### src/rtl/cb_cfg_loader.sv
// cb_cfg_loader: ID-addressed bit-serial configuration loader for one connection block
//
// Frames arrive on a daisy-chained serial bus: ID_WIDTH ID bits (MSB first),
// then CFG_SIZE payload bits (first payload bit ends up in cfg[0]).
// A frame whose ID equals ID (or is all-ones, broadcast) is shifted into a
// staging register and copied to cfg in a single cycle, so the cb muxes never
// see a partially loaded vector. Every input bit is forwarded one cycle late.
//
// Optional feature macro: CB_CFG_PARITY_EN
//   Adds one even-parity bit after the payload and the cfg_perr output. A frame
//   with bad parity leaves cfg untouched and pulses cfg_perr instead of cfg_done.
//
// Ports:
//   clk            in   1         fabric/config clock
//   rst_n          in   1         async active-low reset (released synchronously)
//   cfg_in_start   in   1         1-cycle pulse alongside the first ID bit
//   cfg_bit_in     in   1         serial config data
//   cfg_out_start  out  1         cfg_in_start delayed 1 cycle
//   cfg_bit_out    out  1         cfg_bit_in delayed 1 cycle
//   cfg            out  CFG_SIZE  committed config vector
//   cfg_busy       out  1         high while a frame is in progress
//   cfg_done       out  1         1-cycle pulse when cfg is updated
//   cfg_perr       out  1         1-cycle pulse on parity failure (CB_CFG_PARITY_EN only)
module cb_cfg_loader #(
    parameter int CFG_SIZE = 256,
    parameter int ID_WIDTH = 3,
    parameter int ID       = 7
) (
    input  logic                clk,
    input  logic                rst_n,
    input  logic                cfg_in_start,
    input  logic                cfg_bit_in,
    output logic                cfg_out_start,
    output logic                cfg_bit_out,
    output logic [CFG_SIZE-1:0] cfg,
    output logic                cfg_busy,
`ifdef CB_CFG_PARITY_EN
    output logic                cfg_done,
    output logic                cfg_perr
`else
    output logic                cfg_done
`endif
);
    localparam int CW = $clog2(CFG_SIZE + 1);
`ifdef CB_CFG_PARITY_EN
    localparam int PL_BITS = CFG_SIZE + 1;
`else
    localparam int PL_BITS = CFG_SIZE;
`endif
    localparam logic [CW-1:0]       ID_LAST = CW'(ID_WIDTH - 1);
    localparam logic [CW-1:0]       PL_LAST = CW'(PL_BITS - 1);
    localparam logic [CW-1:0]       PL_DATA = CW'(CFG_SIZE);
    localparam logic [ID_WIDTH-1:0] MY_ID   = ID_WIDTH'(ID);

    typedef enum logic [2:0] {S_IDLE, S_ID, S_LOAD, S_SKIP, S_COMMIT} state_t;

    state_t                state, nxt;
    logic   [1:0]          rst_q;
    logic                  rst_s;
    logic   [CW-1:0]       cnt;
    logic   [ID_WIDTH-1:0] id_sr, id_field;
    logic   [CFG_SIZE-1:0] stage;
    logic                  id_hit, last_id, last_pl;
    logic                  shift_en, cnt_run, commit, commit_ok;

    // Reset asserts immediately but is released only after two clean clock
    // edges, so no flop leaves reset on a partial cycle.
    always_ff @(posedge clk or negedge rst_n)
        if (!rst_n) rst_q <= 2'b00;
        else        rst_q <= {rst_q[0], 1'b1};
    assign rst_s = rst_q[1];

    // The ID decision is made while the last ID bit is still on the input,
    // so the field is the bits collected so far plus the live bit.
    assign id_field = {id_sr[ID_WIDTH-2:0], cfg_bit_in};
    assign id_hit   = (id_field == MY_ID) || (&id_field);
    assign last_id  = cnt == ID_LAST;
    assign last_pl  = cnt == PL_LAST;

    // State register
    always_ff @(posedge clk or negedge rst_s)
        if (!rst_s) state <= S_IDLE;
        else        state <= nxt;

    // Next-state logic; a start pulse always restarts ID collection,
    // aborting whatever frame was in progress.
    always_comb begin
        nxt = state;
        if (cfg_in_start) nxt = S_ID;
        else
            case (state)
                S_ID:     nxt = last_id ? (id_hit ? S_LOAD : S_SKIP) : S_ID;
                S_LOAD:   nxt = last_pl ? S_COMMIT : S_LOAD;
                S_SKIP:   nxt = last_pl ? S_IDLE : S_SKIP;
                S_COMMIT: nxt = S_IDLE;
                default:  nxt = S_IDLE;
            endcase
    end

    // Output / control decode
    always_comb begin
        cfg_busy = state != S_IDLE;
        shift_en = (state == S_LOAD) && (cnt < PL_DATA);
        cnt_run  = (state == S_ID) || (state == S_LOAD) || (state == S_SKIP);
        commit   = state == S_COMMIT;
    end

    // Field bit counter: starts at 1 because the start cycle already carries
    // the ID MSB; cleared when each field ends so it never wraps.
    always_ff @(posedge clk or negedge rst_s)
        if (!rst_s)            cnt <= '0;
        else if (cfg_in_start) cnt <= CW'(1);
        else if (cnt_run)      cnt <= ((state == S_ID) ? last_id : last_pl) ? '0 : cnt + CW'(1);
        else                   cnt <= '0;

    always_ff @(posedge clk or negedge rst_s)
        if (!rst_s)                              id_sr <= '0;
        else if (cfg_in_start || state == S_ID) id_sr <= id_field;

    always_ff @(posedge clk or negedge rst_s)
        if (!rst_s)        stage <= '0;
        else if (shift_en) stage <= {cfg_bit_in, stage[CFG_SIZE-1:1]};

`ifdef CB_CFG_PARITY_EN
    logic par;

    // Running XOR over payload and parity bit; zero means even parity.
    always_ff @(posedge clk or negedge rst_s)
        if (!rst_s)              par <= 1'b0;
        else if (cfg_in_start)   par <= 1'b0;
        else if (state == S_LOAD) par <= par ^ cfg_bit_in;

    assign commit_ok = commit && !par;

    always_ff @(posedge clk or negedge rst_s)
        if (!rst_s) cfg_perr <= 1'b0;
        else        cfg_perr <= commit && par;
`else
    assign commit_ok = commit;
`endif

    // The commit still completes if a new start arrives in the COMMIT cycle:
    // the start only touches the ID path, never stage or cfg.
    always_ff @(posedge clk or negedge rst_s)
        if (!rst_s) begin
            cfg      <= '0;
            cfg_done <= 1'b0;
        end else begin
            cfg_done <= commit_ok;
            if (commit_ok) cfg <= stage;
        end

    // Chain forwarding is unconditional.
    always_ff @(posedge clk or negedge rst_s)
        if (!rst_s) begin
            cfg_out_start <= 1'b0;
            cfg_bit_out   <= 1'b0;
        end else begin
            cfg_out_start <= cfg_in_start;
            cfg_bit_out   <= cfg_bit_in;
        end
endmodule
### config.mk
export PLATFORM = ihp-sg13g2
export DESIGN_NAME = cb_cfg_loader
export DESIGN_NICKNAME = d
export VERILOG_FILES = /design/src/rtl/cb_cfg_loader.sv
export SDC_FILE = /design/constraint.sdc
export NUM_CORES = 1
export LEC_CHECK = 0
export BUFFER_PORTS_ARGS = -buffer_cell sg13g2_buf_2
export CAP_MARGIN = 10
export CORE_MARGIN = 20
export CORE_UTILIZATION = 35
export DETAILED_ROUTE_END_ITERATION = 10
export GPL_TIMING_DRIVEN = 0
export PLACE_DENSITY_LB_ADDON = 0.05
export SLEW_MARGIN = 25
export SYNTH_ARGS = -nofsm -noshare
export SYNTH_HDL_FRONTEND = slang
export SYNTH_SLANG_ARGS = --single-unit
### constraint.sdc
create_clock -name clk -period 27.1 [get_ports clk]
set_input_delay 2.71 -clock clk [delete_from_list [all_inputs] [get_ports clk]]
set_output_delay 2.71 -clock clk [all_outputs]
set_load 0.03 [all_outputs]
### ihp-sg13g2_excerpts/config.mk
# Excerpt of ihp-sg13g2/config.mk
# A value set with ?= is a default, which the design's own settings replace.
export DONT_USE_CELLS += \
sg13g2_lgcp_1 \
sg13g2_sighold \
sg13g2_slgcp_1 \
sg13g2_dfrbp_2
export IO_PLACER_V ?= Metal2
export IO_PLACER_H ?= Metal3
export MIN_ROUTING_LAYER    ?= Metal2
export MAX_ROUTING_LAYER    ?= Metal5
### ihp-sg13g2_excerpts/tech.lef
# Excerpt of ihp-sg13g2/lef/sg13g2_tech.lef
LAYER Metal2
  TYPE ROUTING ;
  DIRECTION VERTICAL ;
  PITCH 0.48 ;
  WIDTH 0.20 ;
END Metal2
LAYER Metal3
  TYPE ROUTING ;
  DIRECTION HORIZONTAL ;
  PITCH 0.42 ;
  WIDTH 0.20 ;
END Metal3
LAYER Metal4
  TYPE ROUTING ;
  DIRECTION VERTICAL ;
  PITCH 0.48 ;
  WIDTH 0.20 ;
END Metal4
LAYER Metal5
  TYPE ROUTING ;
  DIRECTION HORIZONTAL ;
  PITCH 0.42 ;
  WIDTH 0.20 ;
END Metal5
# Excerpt of ihp-sg13g2/lef/sg13g2_stdcell.lef
SITE CoreSite
  CLASS CORE ;
  SIZE 0.48 BY 3.78 ;
END CoreSite
### ihp-sg13g2_excerpts/setRC.tcl
# Excerpt of ihp-sg13g2/setRC.tcl
# Resistance in kohm and capacitance in pF, per um of wire. Final timing uses extracted values instead.
set_layer_rc -layer Metal2 -resistance 2.53519E-03 -capacitance 1.69121E-04
set_layer_rc -layer Metal3 -resistance 1.54329E-03 -capacitance 1.82832E-04
set_layer_rc -layer Metal4 -resistance 6.31424E-04 -capacitance 1.66454E-04
set_layer_rc -layer Metal5 -resistance 6.84051E-04 -capacitance 8.57431E-05
set_wire_rc -signal -resistance 2.07259E-03 -capacitance 1.73072E-04
set_wire_rc -clock -resistance 2.48603E-03 -capacitance 1.44812E-04
### ihp-sg13g2_excerpts/cells.lib
/* Excerpt of the cell library that the flow read, with its values unchanged. Cells: for some kinds
   of gate, the type with the most total area after synthesis of run 1. Some cells of the worst
   setup path after layout of run 1 are included. Some of that path's arcs have their delay table,
   with only the index points near the path's slews and loads. Everything else is left out. */
/* ihp-sg13g2/lib/sg13g2_stdcell_typ_1p20V_25C.lib */
library (sg13g2_stdcell_typ_1p20V_25C) {
  delay_model : table_lookup;
  capacitive_load_unit (1,pf);
  leakage_power_unit : "1pW";
  time_unit : "1ns";
  voltage_unit : "1V";
  input_threshold_pct_fall : 50;
  input_threshold_pct_rise : 50;
  nom_temperature : 25;
  nom_voltage : 1.2;
  output_threshold_pct_fall : 50;
  output_threshold_pct_rise : 50;
  slew_lower_threshold_pct_fall : 20;
  slew_lower_threshold_pct_rise : 20;
  slew_upper_threshold_pct_fall : 80;
  slew_upper_threshold_pct_rise : 80;
  operating_conditions (sg13g2_stdcell_typ_1p20V_25C) {
    process : 1;
    temperature : 25;
    voltage : 1.2;
  }
  lu_table_template (TIMING_DELAY_7x7ds1) {
    variable_1 : input_net_transition;
    variable_2 : total_output_net_capacitance;
  }
  cell (sg13g2_buf_2) {
    area : 9.072;
    pin (X) {
      direction : "output";
      function : "A";
      max_capacitance : 0.6;
      timing () {
        related_pin : "A";
        timing_sense : positive_unate;
        timing_type : combinational;
        cell_fall (TIMING_DELAY_7x7ds1) {
          index_1 ("0.0186, 0.0966, 0.174");
          index_2 ("0.001, 0.0468");
          values ( \
            "0.0610477, 0.122568", \
            "0.0973287, 0.160149", \
            "0.121182, 0.185907" \
          );
        }
      }
    }
    pin (A) {
      direction : "input";
      capacitance : 0.00261926;
      rise_capacitance : 0.002663;
      fall_capacitance : 0.00257552;
    }
  }
  cell (sg13g2_buf_4) {
    area : 14.5152;
    cell_leakage_power : 337.354;
    pin (X) {
      direction : "output";
      function : "A";
      max_capacitance : 1.2;
    }
    pin (A) {
      direction : "input";
      capacitance : 0.00370215;
      rise_capacitance : 0.0038592;
      fall_capacitance : 0.00354511;
    }
  }
  cell (sg13g2_dfrbpq_1) {
    area : 48.9888;
    cell_leakage_power : 510.516;
    pin (Q) {
      direction : "output";
      function : "IQ";
      max_capacitance : 0.3;
      timing () {
        related_pin : "CLK";
        timing_sense : non_unate;
        timing_type : rising_edge;
        cell_fall (TIMING_DELAY_7x7ds1) {
          index_1 ("0.0186, 0.0966");
          index_2 ("0.001, 0.0234");
          values ( \
            "0.154285, 0.209118", \
            "0.191894, 0.246853" \
          );
        }
      }
    }
    pin (CLK) {
      direction : "input";
      capacitance : 0.00276968;
      rise_capacitance : 0.00296935;
      fall_capacitance : 0.00253673;
    }
    pin (D) {
      direction : "input";
      capacitance : 0.00141962;
      rise_capacitance : 0.00140953;
      fall_capacitance : 0.00142972;
    }
    pin (RESET_B) {
      direction : "input";
      capacitance : 0.00508666;
      rise_capacitance : 0.00509659;
      fall_capacitance : 0.00507838;
    }
    ff (IQ,IQN) {
      clear : "RESET_B'";
      clocked_on : "CLK";
      next_state : "D";
    }
  }
  cell (sg13g2_mux2_1) {
    area : 18.144;
    cell_leakage_power : 246.339;
    pin (X) {
      direction : "output";
      function : "(!S*A0)+(S*A1)";
      max_capacitance : 0.3;
    }
    pin (A0) {
      direction : "input";
      capacitance : 0.00278055;
      rise_capacitance : 0.00282301;
      fall_capacitance : 0.00273808;
    }
    pin (A1) {
      direction : "input";
      capacitance : 0.00288461;
      rise_capacitance : 0.0029269;
      fall_capacitance : 0.00284232;
    }
    pin (S) {
      direction : "input";
      capacitance : 0.00505031;
      rise_capacitance : 0.00509659;
      fall_capacitance : 0.00500403;
    }
  }
  cell (sg13g2_nand2b_1) {
    area : 9.072;
    pin (Y) {
      direction : "output";
      function : "!(!A_N*B)";
      max_capacitance : 0.3;
      timing () {
        related_pin : "B";
        timing_sense : negative_unate;
        timing_type : combinational;
        cell_fall (TIMING_DELAY_7x7ds1) {
          index_1 ("0.0186, 0.0966, 0.174, 0.3294");
          index_2 ("0.001, 0.0234");
          values ( \
            "0.0378554, 0.132506", \
            "0.0611691, 0.167966", \
            "0.0754259, 0.198831", \
            "0.0940075, 0.24977" \
          );
        }
      }
    }
    pin (A_N) {
      direction : "input";
      capacitance : 0.00224218;
      rise_capacitance : 0.0022721;
      fall_capacitance : 0.00221226;
    }
    pin (B) {
      direction : "input";
      capacitance : 0.00302537;
      rise_capacitance : 0.00314371;
      fall_capacitance : 0.00290704;
    }
  }
  cell (sg13g2_nor2_1) {
    area : 7.2576;
    pin (Y) {
      direction : "output";
      function : "!(A+B)";
      max_capacitance : 0.3;
      timing () {
        related_pin : "A";
        timing_sense : negative_unate;
        timing_type : combinational;
        cell_rise (TIMING_DELAY_7x7ds1) {
          index_1 ("0.0186, 0.0966");
          index_2 ("0.001, 0.0234, 0.039");
          values ( \
            "0.0419479, 0.172917, 0.262696", \
            "0.0656106, 0.20404, 0.294121" \
          );
        }
      }
    }
    pin (A) {
      direction : "input";
      capacitance : 0.00304068;
      rise_capacitance : 0.00301218;
      fall_capacitance : 0.00306918;
    }
    pin (B) {
      direction : "input";
      capacitance : 0.00291906;
      rise_capacitance : 0.00299277;
      fall_capacitance : 0.00284534;
    }
  }
}
Word-level counts from Yosys, hierarchy flattened
Index checks and enable logic that the tools add are counted.
Word-level totals
  register bits after elaboration: 531
  latch bits: 0
  RAM bits: 0
  memory bits (read-only): 0
  input port bits: 4
  output and inout port bits: 260
  word-level logic and storage cells: 35
  memories kept: 0
Operators by class
  add/sub/neg operators: 1
  $mul: 0
  divide/modulo/power cells: 0
  magnitude comparators: 1
  equality and inequality tests: 7
  shifts and indexed selects: 0
  mux-type cells: 10
  bitwise gates (word level): 0
  reduce and logical (&&, ||, !) cells: 7
Operator list (number)
  2-to-1 mux 9 bit: 3
  adder 9 x 1 -> 9 bit (second input constant): 1
  equality test 9 x 2 -> 1 bit (second input constant): 1
  equality test 9 x 8 -> 1 bit (second input constant): 1
  < comparator 9 bit (second input constant): 1
  one-hot mux 3 bit (3 select lines): 1
  equality test 3 x 2 -> 1 bit (second input constant): 2
  equality test 3 bit (second input constant): 2
  2-to-1 mux 3 bit: 2
  logical OR 1 bit: 4
  2-to-1 mux 2 bit: 2
  equality test 3 x 1 -> 1 bit (second input constant): 1
  AND reduction 3 bit: 1
  nonzero test 3 bit: 1
  2-to-1 mux 1 bit: 2
  logical AND 1 bit: 1

Depth between registers and ports, before layout
Gate-level depths: netlist of run 1.
  depth in word-level cells: 6
  mapped depth: 7
  depth with buffers taken out: 4

Worst setup path before layout of run 1
OpenSTA, ideal clock, no wires.
  path kind: input port to flip-flop
  start point: in cfg_in_start
  end point: reg cnt[1]
  setup time: 0.116 ns
  arrival time: 3.106 ns
  required time: 26.984 ns
  slack: 23.878 ns
  cell stages on the path: 4
  path buffers: 1
  path through: or3_1 -> buf_1 -> nor2_1 -> and2_1
Between the ends
  longest elaborated chain between the ends: 1
Ends and longest elaborated chain
  start: declaration: line 31  | input logic cfg_in_start,
  2-to-1 mux 9 bit: line 112  | else if (cfg_in_start) cnt <= CW'(1);
  end signal: assignment: line 113  | else if (cnt_run) cnt <= ((state == S_ID) ? last_id : last_pl) ? '0 : cnt + CW'(1);
  end: declaration: line 60  | logic [CW-1:0] cnt;
No other way between the ends.
A chain may end at the register's enable or synchronous reset.

Worst setup path in the final report of run 1
  start point: reg state[0]
  end point: out cfg_busy
Between the ends
  longest elaborated chain between the ends: 1
Ends and longest elaborated chain
  start: declaration: line 57  | state_t state, nxt;
  start signal: assignment: line 83  | else state <= nxt;
  nonzero test 3 bit: line 102  | cfg_busy = state != S_IDLE;
  end: declaration: line 36  | output logic cfg_busy,
No other way between the ends.

Use of the excerpt's cells after synthesis of run 1
Instances and area
  dfrbpq_1: number 531, total area 26013.1 µm²
  mux2_1: number 514, total area 9326.0 µm²
  buf_4: number 30, total area 435.5 µm²
  buf_2: number 28, total area 254.0 µm²
  nor2_1: number 9, total area 65.3 µm²
  nand2b_1: number 2, total area 18.1 µm²
  types not in the excerpt (20): number 45, total area 479.0 µm²
  total: number 1159, total area 36591.0 µm²

Worst setup path after layout of run 1, arc by arc
With extracted wires. A load is pins plus wire; the timer also models wire resistance, so a delay can differ from the table's value at that load.
Start of the path
  path kind: flip-flop to output port
  launch clock arrival: 0.3278 ns
Arc by arc
  dfrbpq_1: arc CLK -> Q, transitions rise -> fall, input wire delay 0.0000 ns, slew at the input 0.0243 ns, load capacitance 0.0132 pF, cell delay 0.1869 ns
  nor2_1: arc A -> Y, transitions fall -> rise, input wire delay 0.0002 ns, slew at the input 0.0489 ns, load capacitance 0.0176 pF, cell delay 0.1500 ns
  nand2b_1: arc B -> Y, transitions rise -> fall, input wire delay 0.0002 ns, slew at the input 0.1596 ns, load capacitance 0.0054 pF, cell delay 0.0965 ns
  buf_2: arc A -> X, transitions fall -> fall, input wire delay 0.0001 ns, slew at the input 0.0587 ns, load capacitance 0.0435 pF, cell delay 0.1359 ns
End of the path
  arrival time: 0.8995 ns
  required time: 24.3900 ns
  slack: 23.4905 ns

==> flow_summary.json, run 1 <==
{
  "min_path_type": "register to register",
  "drtAntennaViolNets": 0,
  "cts_tree": "done",
  "placed_cells": 1567,
  "synth_most_common_cell": "dfrbpq_1",
  "ys_seq_elements": 531,
  "holdPathEnd": "rst_q[1]$_DFF_PN0_",
  "ys_seq_area_share_pct": 71.1,
  "ctsResizeCount": 0,
  "r2r_end": "stage[189]$_DFFE_PN0P_",
  "grt_max_degree": 17,
  "die_x_um": 363,
  "tapCellCount": 0,
  "leakage_nw": 4010,
  "clk_path_buf_depth": 3,
  "synth_cell_types": 26,
  "start_kind": "register",
  "htree_levels": 4,
  "p_sw_share_pct": 14.0,
  "antenna_found_initial": 0,
  "seqPwrFrac_pct": 57.3,
  "grt_util_all_layers_pct": 6.40,
  "drv_cap": 0,
  "yosysWarnings": 1,
  "syn_inst": 1159,
  "syn_area_um2": 36600,
  "reg2reg_setup_slack_ns": 25.41,
  "io-pin-count": 264,
  "gp_congestion": 0.522,
  "cts_root_buf": "buf_16",
  "portBuffers": 263,
  "fin_crit_ns": 3.61,
  "synth_area_per_cell_um2": 31.6,
  "combPwrFrac_pct": 1.4,
  "area_growth_pct": 21.5,
  "num_vias": 10300,
  "fmax_ghz": 0.277,
  "finalWirelength_mm": 64.4,
  "cp_slowest_cell": "dfrbpq_1",
  "end_kind": "primary output",
  "final_hold_viol_count": 0,
  "clk_latency_ns": 0.34,
  "worstHoldStart": "rst_q[0]$_DFF_PN0_",
  "timing.final.ws_setup_ns": 23.49,
  "dp_hpwl_mm": 47.7,
  "crit_fanout": 4,
  "worstPathArrival_ns": 0.90,
  "timing.rr.start": "state[2]$_DFF_PN0_",
  "diodes": 0,
  "power_density_nw_per_um2": 41.9,
  "ir_drop_mv": 0.415,
  "grt_first_pass_wirelength_mm": 95.5,
  "crit_chain": "nor2_1, nand2b_1, buf_2",
  "clock_power_share_pct": 41.3,
  "start_util_pct": 35.7,
  "drv_slew": 0,
  "die_h_um": 363,
  "wl_per_cell_um": 38.7,
  "holdPathStages": 0,
  "final_net_count": 1657,
  "tightestPinTransition_ns": 0.354,
  "coreArea_um2": 103000,
  "synth_top_area_share_pct": 71.1,
  "synth.largest_area_cell": "dfrbpq_1",
  "ctsHoldBuffers": 0,
  "critPathKind": "register to primary output",
  "violations": "max-fanout violations",
  "tns_ns": 0,
  "rsz0062_at_grt": "no",
  "drtIter0Drc": 296,
  "status": "finished, violations left",
  "fp-row-count": 84,
  "relSlewSlack_pct": 85.9,
  "drc_errors": 0,
  "cts.sinks": 531,
  "fp.dieArea_um2": 132000,
  "postCtsSetupBuffers": 0,
  "clkTransAtPathRegs_ns": 0.02,
  "grt_pass1_vias": 12100,
  "synth.net_count": 1163,
  "synth_common_cells": "dfrbpq_1, mux2_1, buf_4",
  "post-place-ws_ns": 23.67,
  "dr.pass1.iters": 4,
  "final_cells": 1665,
  "avgViaCountPerCell": 6.19,
  "p_int_mw": 1.60,
  "fin_skew_ns": 0.00800,
  "switching_power_uw": 262,
  "synth_ff_type": "dfrbpq_1",
  "drv_fanout": 1,
  "fin_crit_sh_pct": 13.3,
  "reg2reg_depth": 9,
  "cp.required_ns": 24.39,
  "drive_gt1_share_pct": 25.3,
  "setup_viol": 0,
  "netlist_top_cells_area": "dfrbpq_1, mux2_1, buf_4",
  "crit_path_max_incr_delay_ns": 0.19,
  "gr-total-overflow": 0,
  "numCtsBuffers": 84
}
==> final cells by class <==
| cell class | count | area (um2) |
|---|---|---|
| sequential | 531 | 26000 |
| clock buffer | 98 | 4450 |
| fill | 5664 | 58100 |
| timing repair buffer | 408 | 3440 |
| inverter | 4 | 27.2 |
| multi-input combinational | 562 | 9800 |
| buffer | 61 | 744 |
| tie | 1 | 7.26 |
==> layer usage <==
layer	routed length [um]	share of wire [%]	up-vias	global-route usage, %
Metal5	0	0	-	0
Metal4	142	0.22	0	0
Metal3	31200	48	14	11.2
Metal2	33100	51	4721	14.7
Metal1	-	-	5568	-
==> metrics by stage <==
stage               area [um2]  util, %  hold slack, ns  power (mW)
floorplan                36600        -           0.184        1.12
global placement         39000     38.0           0.186        1.14
detailed placement       40000     39.0           0.184        1.10
CTS                      44500     43.4           0.191        1.88
global route             44500     43.4           0.197        1.91
finish                   44500     43.4           0.191        1.87
==> cells in the final DEF, fill, tap and decap left out, types with 2 or more instances in the layout <==
cell type,Yosys,routed
nor3_1,3,3
buf_1,1,146
xnor2_1,2,2
inv_1,3,3
nand2_1,4,4
nor2b_1,2,2
buf_16,0,98
dfrbpq_1,531,531
buf_8,2,2
and2_1,2,2
buf_4,30,30
nand3_1,5,5
xor2_1,5,5
nand4_1,3,3
a21oi_1,2,2
nand2b_1,2,2
nor2_1,9,9
o21ai_1,4,4
buf_2,28,291
mux2_1,514,514
==> flip-flops by register name (all words and copies together), names as in the netlist <==
signal         flops
rst_q              2
state              3
stage            256
id_sr              2
cfg_done           1
cfg              256
cfg_bit_out        1
cfg_out_start      1
cnt                9
==> cell families (layout without fill, tap and decap cells) <==
group / count (synthesis) / count (layout) / synth area share [%]
muxes: 514 / 514 / 25.5
AOI/OAI and AO/OA: 7 / 7 / 0.183
other: 1 / 1 / 0.0198
buffers and inverters: 65 / 571 / 2.11
xor gates and xnor gates: 7 / 7 / 0.278
and+or+nand+nor: 34 / 34 / 0.833
DFF: 531 / 531 / 71.1
==> how the worst max path moves through the flow <==
stage	from	to
6_report	state[0]$_DFF_PN0_	cfg_busy
5_1_grt	state[0]$_DFF_PN0_	cfg_busy
4_1_cts	state[0]$_DFF_PN0_	cfg_busy
3_5_place_dp	cfg_in_start	cnt[1]$_DFF_PN0_
3_3_place_gp	rst_q[1]$_DFF_PN0_	cfg[221]$_DFFE_PN0P_
2_1_floorplan	rst_q[1]$_DFF_PN0_	cfg[0]$_DFFE_PN0P_
==> worst max-delay path, delay by kind of cell (launching register included) <==
family | cells | cell delay (ns)
and+or+nand+nor | 2 | 0.25
DFF | 1 | 0.19
buffers and inverters | 1 | 0.14
==> power by group through the flow <==
stage | Combinational (mW) | Sequential, mW | Clock [mW]
3_5_place_dp | 0.0274 | 1.08 | 0
4_1_cts | 0.0276 | 1.07 | 0.780
5_1_grt | 0.0297 | 1.07 | 0.810
2_1_floorplan | 0.0107 | 1.11 | 0
6_report | 0.0266 | 1.07 | 0.771
3_3_place_gp | 0.0133 | 1.13 | 0
Power figures use the tool's default switching activity.
==> run 2: changes to the inputs <==
clock period = 3.68 ns   (was 27.1 ns; I/O delays follow)
==> run 2 against run 1 <==
The run still ends with max-fanout violations unresolved; first-iteration DRC count is 22% lower; worst hold slack worse by 0.019 ns; clock skew is 0.0023 ns lower; largest cell class unchanged; largest power group unchanged; critical endpoint is now stage[124]$_DFFE_PN0P_.
==> flow_summary.json, run 2 (synthesized netlist as in run 1, its figures left out) <==
{
  "status": "finished, violations left",
  "violations": "max-fanout violations",
  "cp.required_ns": 3.89,
  "numCtsBuffers": 84,
  "ir_drop_mv": 2.78,
  "ctsResizeCount": 0,
  "clk_path_buf_depth": 3,
  "nFillCells": 5635,
  "setup_viol": 0,
  "fin_skew_ns": 0.00571,
  "fin_crit_sh_pct": 47.0,
  "final_hold_viol_count": 0,
  "die_x_um": 363,
  "final_common_cell": "dfrbpq_1",
  "fin_crit_ns": 1.73,
  "relSlewSlack_pct": 85.3,
  "wl_per_cell_um": 38.5,
  "drtIter0Drc": 230,
  "rsz0062_at_grt": "no",
  "drc_errors": 0,
  "fmax_ghz": 0.579,
  "layout_common_cells": "dfrbpq_1, mux2_1, buf_2, buf_1, buf_16",
  "register_area_um2": 26000,
  "grt_util_all_layers_pct": 6.38,
  "leakage_nw": 4010,
  "cp_slowest_cell": "buf_1",
  "diodes": 0,
  "dpl_cell_area_um2": 40000,
  "antenna_found_initial": 1,
  "reg2reg_setup_slack_ns": 1.95,
  "critPathKind": "register to register",
  "crit_fanout": 8,
  "finalWirelength_mm": 64.2,
  "final_cell_area_um2": 44500,
  "holdPathEnd": "cfg_out_start$_DFF_PN0_",
  "cts_tree": "done",
  "min_path_type": "input pin to register",
  "grt_max_degree": 17,
  "reg2reg_depth": 9,
  "start_kind": "register",
  "area_growth_pct": 21.6,
  "timing.rr.start": "state[2]$_DFF_PN0_",
  "drv_slew": 0,
  "gp_congestion": 0.521,
  "cts_root_buf": "buf_16",
  "grt_first_pass_wirelength_mm": 95.7,
  "worstHoldStart": "cfg_in_start",
  "portBuffers": 263,
  "dr.pass1.iters": 4,
  "multi_input_area_um2": 9800,
  "worstPathArrival_ns": 1.94,
  "crit_chain": "buf_2, nor2b_1, nand3_1, buf_2, buf_4, buf_1, buf_4, buf_1, mux2_1",
  "num_vias": 10400,
  "drive_gt1_share_pct": 25.4,
  "gr-total-overflow": 0,
  "io-pin-count": 264,
  "end_kind": "register",
  "tightestPinTransition_ns": 0.367,
  "avgViaCountPerCell": 6.22,
  "drv_fanout": 1,
  "holdPathStages": 1,
  "power_density_nw_per_um2": 308,
  "drtAntennaViolNets": 0,
  "top_regs": "cfg x256, stage x256, cnt x9",
  "final_net_count": 1659,
  "grt_pass1_vias": 12200,
  "die_h_um": 363,
  "fp-row-count": 84,
  "r2r_end": "stage[124]$_DFFE_PN0P_",
  "tns_ns": 0,
  "postCtsSetupBuffers": 0,
  "clkTransAtPathRegs_ns": 0.03,
  "fp.dieArea_um2": 132000,
  "cts.sinks": 531,
  "ctsHoldBuffers": 0,
  "clk_latency_ns": 0.33,
  "crit_path_max_incr_delay_ns": 0.31,
  "htree_levels": 4,
  "tapCellCount": 0,
  "start_util_pct": 35.7,
  "drv_cap": 0,
  "dp_hpwl_mm": 47.5,
  "coreArea_um2": 103000
}
==> run 2: cell count changes in the layout (fill, tap and decap cells not counted) <==
| cell | before | now |
|---|---|---|
| dfrbpq_2 | 0 | 1 |
| dfrbpq_1 | 531 | 530 |
| buf_1 | 146 | 148 |
==> run 2: layout make-up <==
| class | instances | area share (%) |
|---|---|---|
| Inverter | 4 | 0.0612 |
| Timing Repair Buffer | 410 | 7.76 |
| Clock buffer | 98 | 9.99 |
| Sequential cell | 531 | 58.5 |
| Multi-Input combinational cell | 562 | 22.0 |
| Tie cell | 1 | 0.0163 |
| Buffer | 61 | 1.67 |
==> run 2: worst max path at each step <==
stage / from / end / slack, ns / cells after the start
floorplan: rst_q[1]$_DFF_PN0_ / cfg[0]$_DFFE_PN0P_ / -1.16 / 0
global placement: rst_q[1]$_DFF_PN0_ / stage[215]$_DFFE_PN0P_ / -3.46 / 0
detailed placement: rst_q[1]$_DFF_PN0_ / cfg[220]$_DFFE_PN0P_ / 1.85 / 6
CTS: rst_q[1]$_DFF_PN0_ / cfg[88]$_DFFE_PN0P_ / 1.86 / 6
global route: rst_q[1]$_DFF_PN0_ / cfg[221]$_DFFE_PN0P_ / 1.72 / 6
finish: state[2]$_DFF_PN0_ / stage[124]$_DFFE_PN0P_ / 1.95 / 9
==> run 2: power breakdown <==
group	switching, mW	internal (mW)
clock	1.78	3.86
combinational	0.124	0.0703
sequential	0.0142	7.85
==> run 2: per-layer routing <==
layer | vias to the layer above | global-route usage (%) | wire (um)
Metal5 | - | 0 | 0
Metal4 | 0 | 0 | 37
Metal3 | 6 | 11.3 | 31200
Metal2 | 4774 | 14.5 | 33000
Metal1 | 5586 | - | -
==> run 2: worst max-delay path: cells and delay by family (launching register included) <==
kind,cells,cell delay (ns)
buffers and inverters,6,1.10
AND/OR/NAND/NOR,2,0.11
flip-flops,1,0.17
multiplexers,1,0.22
==> run 2: through the flow <==
step | worst slack (ns) | std cells | utilization [%] | hold WS (ns) | power [mW]
2_1_floorplan | -1.16 | 1159 | - | 0.184 | 8.15
3_3_place_gp | -3.46 | 1422 | 38.0 | 0.188 | 8.24
3_5_place_dp | 1.85 | 1569 | 39.0 | 0.191 | 8.13
4_1_cts | 1.86 | 1667 | 43.4 | 0.0917 | 13.8
5_1_grt | 1.72 | 1667 | 43.4 | 0.102 | 14.0
6_report | 1.95 | 1667 | 43.4 | 0.172 | 13.7
==> run 3: changes to the inputs <==
ABC_AREA = 1   (was not set)
clock period = 1.5 ns   (was 3.68 ns; I/O delays follow)
==> run 3 against run 2 <==
Clock skew up 0.013 ns; first-iteration DRC count up 100%; total power up 140%; largest cell class unchanged; critical path depth unchanged; wire length up 22%; the flow still finishes with violations (max-fanout violations); setup slack worse by 1.8 ns; combinational power up 72%; final cell count up 54%; critical endpoint is now stage[56]$_DFFE_PN0P_; core utilization up 0.46 points; sequential cell count unchanged; register-to-register slack worse by 1.8 ns.
==> flow_summary.json, run 3 <==
{
  "post-place-ws_ns": -0.424,
  "dpl_cell_area_um2": 41100,
  "crit_path_max_incr_delay_ns": 0.21,
  "drc_errors": 0,
  "tns_ns": 0,
  "synth_area_per_cell_um2": 18.7,
  "cp-startpoint": "state[1]$_DFF_PN0_",
  "setup_viol": 0,
  "clk_latency_ns": 0.35,
  "cts.sinks": 531,
  "synth_compound_area_share_pct": 12.6,
  "rsz0062_at_grt": "no",
  "drive_gt1_share_pct": 18.2,
  "num_vias": 14900,
  "grt_max_degree": 17,
  "synth_cell_types": 23,
  "holdPathStages": 0,
  "finalWirelength_mm": 78.6,
  "power_density_nw_per_um2": 730,
  "htree_levels": 4,
  "critPathBufInv": 6,
  "cts_root_buf": "buf_16",
  "gp_congestion": 0.509,
  "top_regs": "cfg x256, stage x256, cnt x9",
  "crit_fanout": 8,
  "drv_slew": 0,
  "critPathKind": "register to register",
  "tightestPinTransition_ns": 0.253,
  "synth_mux_area_share_pct": 0.0487,
  "finalPower_mw": 33.5,
  "final_common_cell": "dfrbpq_1",
  "synth_common_cells": "dfrbpq_1, nand2_1, o21ai_1",
  "reg2reg_depth": 9,
  "synth_comb_area_leader": "compound AO/OA/AOI/OAI gates",
  "synth_top_area_share_pct": 69.8,
  "leakage_nw": 3950,
  "syn_area_um2": 37300,
  "worstPathArrival_ns": 1.59,
  "ir_drop_mv": 14.3,
  "clkTransAtPathRegs_ns": 0.02,
  "register_area_um2": 26000,
  "drtAntennaViolNets": 0,
  "yosysWarnings": 1,
  "timing.rr.start": "state[1]$_DFF_PN0_",
  "die_h_um": 366,
  "nFillCells": 6238,
  "ys_seq_elements": 531,
  "final_cells": 2563,
  "numCtsBuffers": 84,
  "syn_inst": 1996,
  "cp_slowest_cell": "dfrbpq_1",
  "hold_ws_ns": 0.196,
  "synth_simple_gate_area_share_pct": 11.0,
  "dr.pass1.iters": 4,
  "fin_skew_ns": 0.0182,
  "critical-path-top-delay-family": "buffers and inverters",
  "gr-total-overflow": 0,
  "avgViaCountPerCell": 5.81,
  "synthXorXnorAreaFrac_pct": 0.0779,
  "clk_path_buf_depth": 3,
  "tapCellCount": 0,
  "start_util_pct": 35.6,
  "final_net_count": 2555,
  "drv_fanout": 1,
  "fin_crit_ns": 1.38,
  "io-pin-count": 264,
  "diodes": 0,
  "post-route-util_pct": 43.8,
  "final_cell_area_um2": 45900,
  "violations": "max-fanout violations",
  "cp.depth": 9,
  "cts_tree": "done",
  "die_x_um": 366,
  "cp_common_cell": "buf_1",
  "worstHoldStart": "rst_q[0]$_DFF_PN0_",
  "netlist_top_cells_area": "dfrbpq_1, o21ai_1, nand2_1",
  "portBuffers": 263,
  "crit_chain": "nor2b_1, nand3_1, buf_1, buf_8, buf_2, buf_4, buf_1, buf_1, o21ai_1",
  "end_kind": "register",
  "start_kind": "register",
  "cp.required_ns": 1.71,
  "grt_first_pass_wirelength_mm": 120,
  "wl_per_cell_um": 30.7,
  "final_hold_viol_count": 0,
  "antenna_found_initial": 0,
  "dp_hpwl_mm": 59.4,
  "fin_crit_sh_pct": 91.9,
  "fp.dieArea_um2": 134000,
  "coreArea_um2": 105000,
  "drtIter0Drc": 464,
  "grt_pass1_vias": 16500,
  "timing.final.ws_setup_ns": 0.122,
  "placed_cells": 2461,
  "drv_cap": 0,
  "synth.net_count": 2000,
  "min_path_type": "register to register",
  "ys_seq_area_share_pct": 69.8,
  "fmax_ghz": 0.726,
  "synth.largest_area_cell": "dfrbpq_1",
  "synth_ff_type": "dfrbpq_1",
  "grt_util_all_layers_pct": 7.66,
  "synth_most_common_cell": "dfrbpq_1",
  "status": "finished, violations left",
  "layout_common_cells": "dfrbpq_1, nand2_1, o21ai_1, buf_2, inv_1",
  "multi_input_area_um2": 8860,
  "relSlewSlack_pct": 89.9,
  "fp-row-count": 85,
  "area_growth_pct": 23.2
}
run 3: final timing paths:
kind	to	slack, ns
setup reg to reg	stage[56]$_DFFE_PN0P_	0.12
setup / recovery	stage[56]$_DFFE_PN0P_	0.12
hold reg to reg	rst_q[1]$_DFF_PN0_	0.20
hold / removal	rst_q[1]$_DFF_PN0_	0.20
min in group asynchronous	rst_q[0]$_DFF_PN0_	0.36
max in group asynchronous	stage[15]$_DFFE_PN0P_	0.25
run 3: repair_timing:
action                                  in CTS  in global routing
pin swaps                                    1                  0
hold buffers                                 3                  0
setup buffers                                3                  0
resized for setup                           42                 49
endpoints found under the setup margin     567                399
hold endpoints to repair                     6                  0
run 3: final cells by class:
type / instances / area share, %
multi-input combinational: 1076 / 19.3
inverter: 272 / 3.23
sequential: 531 / 56.7
timing repair buffer: 470 / 9.12
tie: 1 / 0.0158
clock buffer: 98 / 9.68
buffer: 115 / 1.98
run 3: worst register-to-register path: stages, from the launching register on:
cell and delay (ns):
dfrbpq_1 0.21, nor2b_1 0.14, nand3_1 0.07, buf_1 0.11, buf_8 0.11, buf_2 0.11
buf_4 0.12, buf_1 0.11, buf_1 0.16, o21ai_1 0.12
run 3: power by group:
part	internal (mW)	total (mW)	switching [mW]
clock	9.47	13.9	4.47
combinational	0.0783	0.335	0.256
sequential	19.2	19.2	0.0183
total	28.8	33.5	4.74
run 3: routing by layer:
metal,routed length (um),GRT usage [%]
Metal4,299,0
Metal5,0,0
Metal3,37200,13.1
Metal2,41100,18.0
run 3: kinds of logic after synthesis:
logic type	Yosys count
and+or+nand+nor	555
xor gates and xnor gates	2
buffers and inverters	388
other	1
muxes	1
AOI/OAI and AO/OA	518
DFF	531
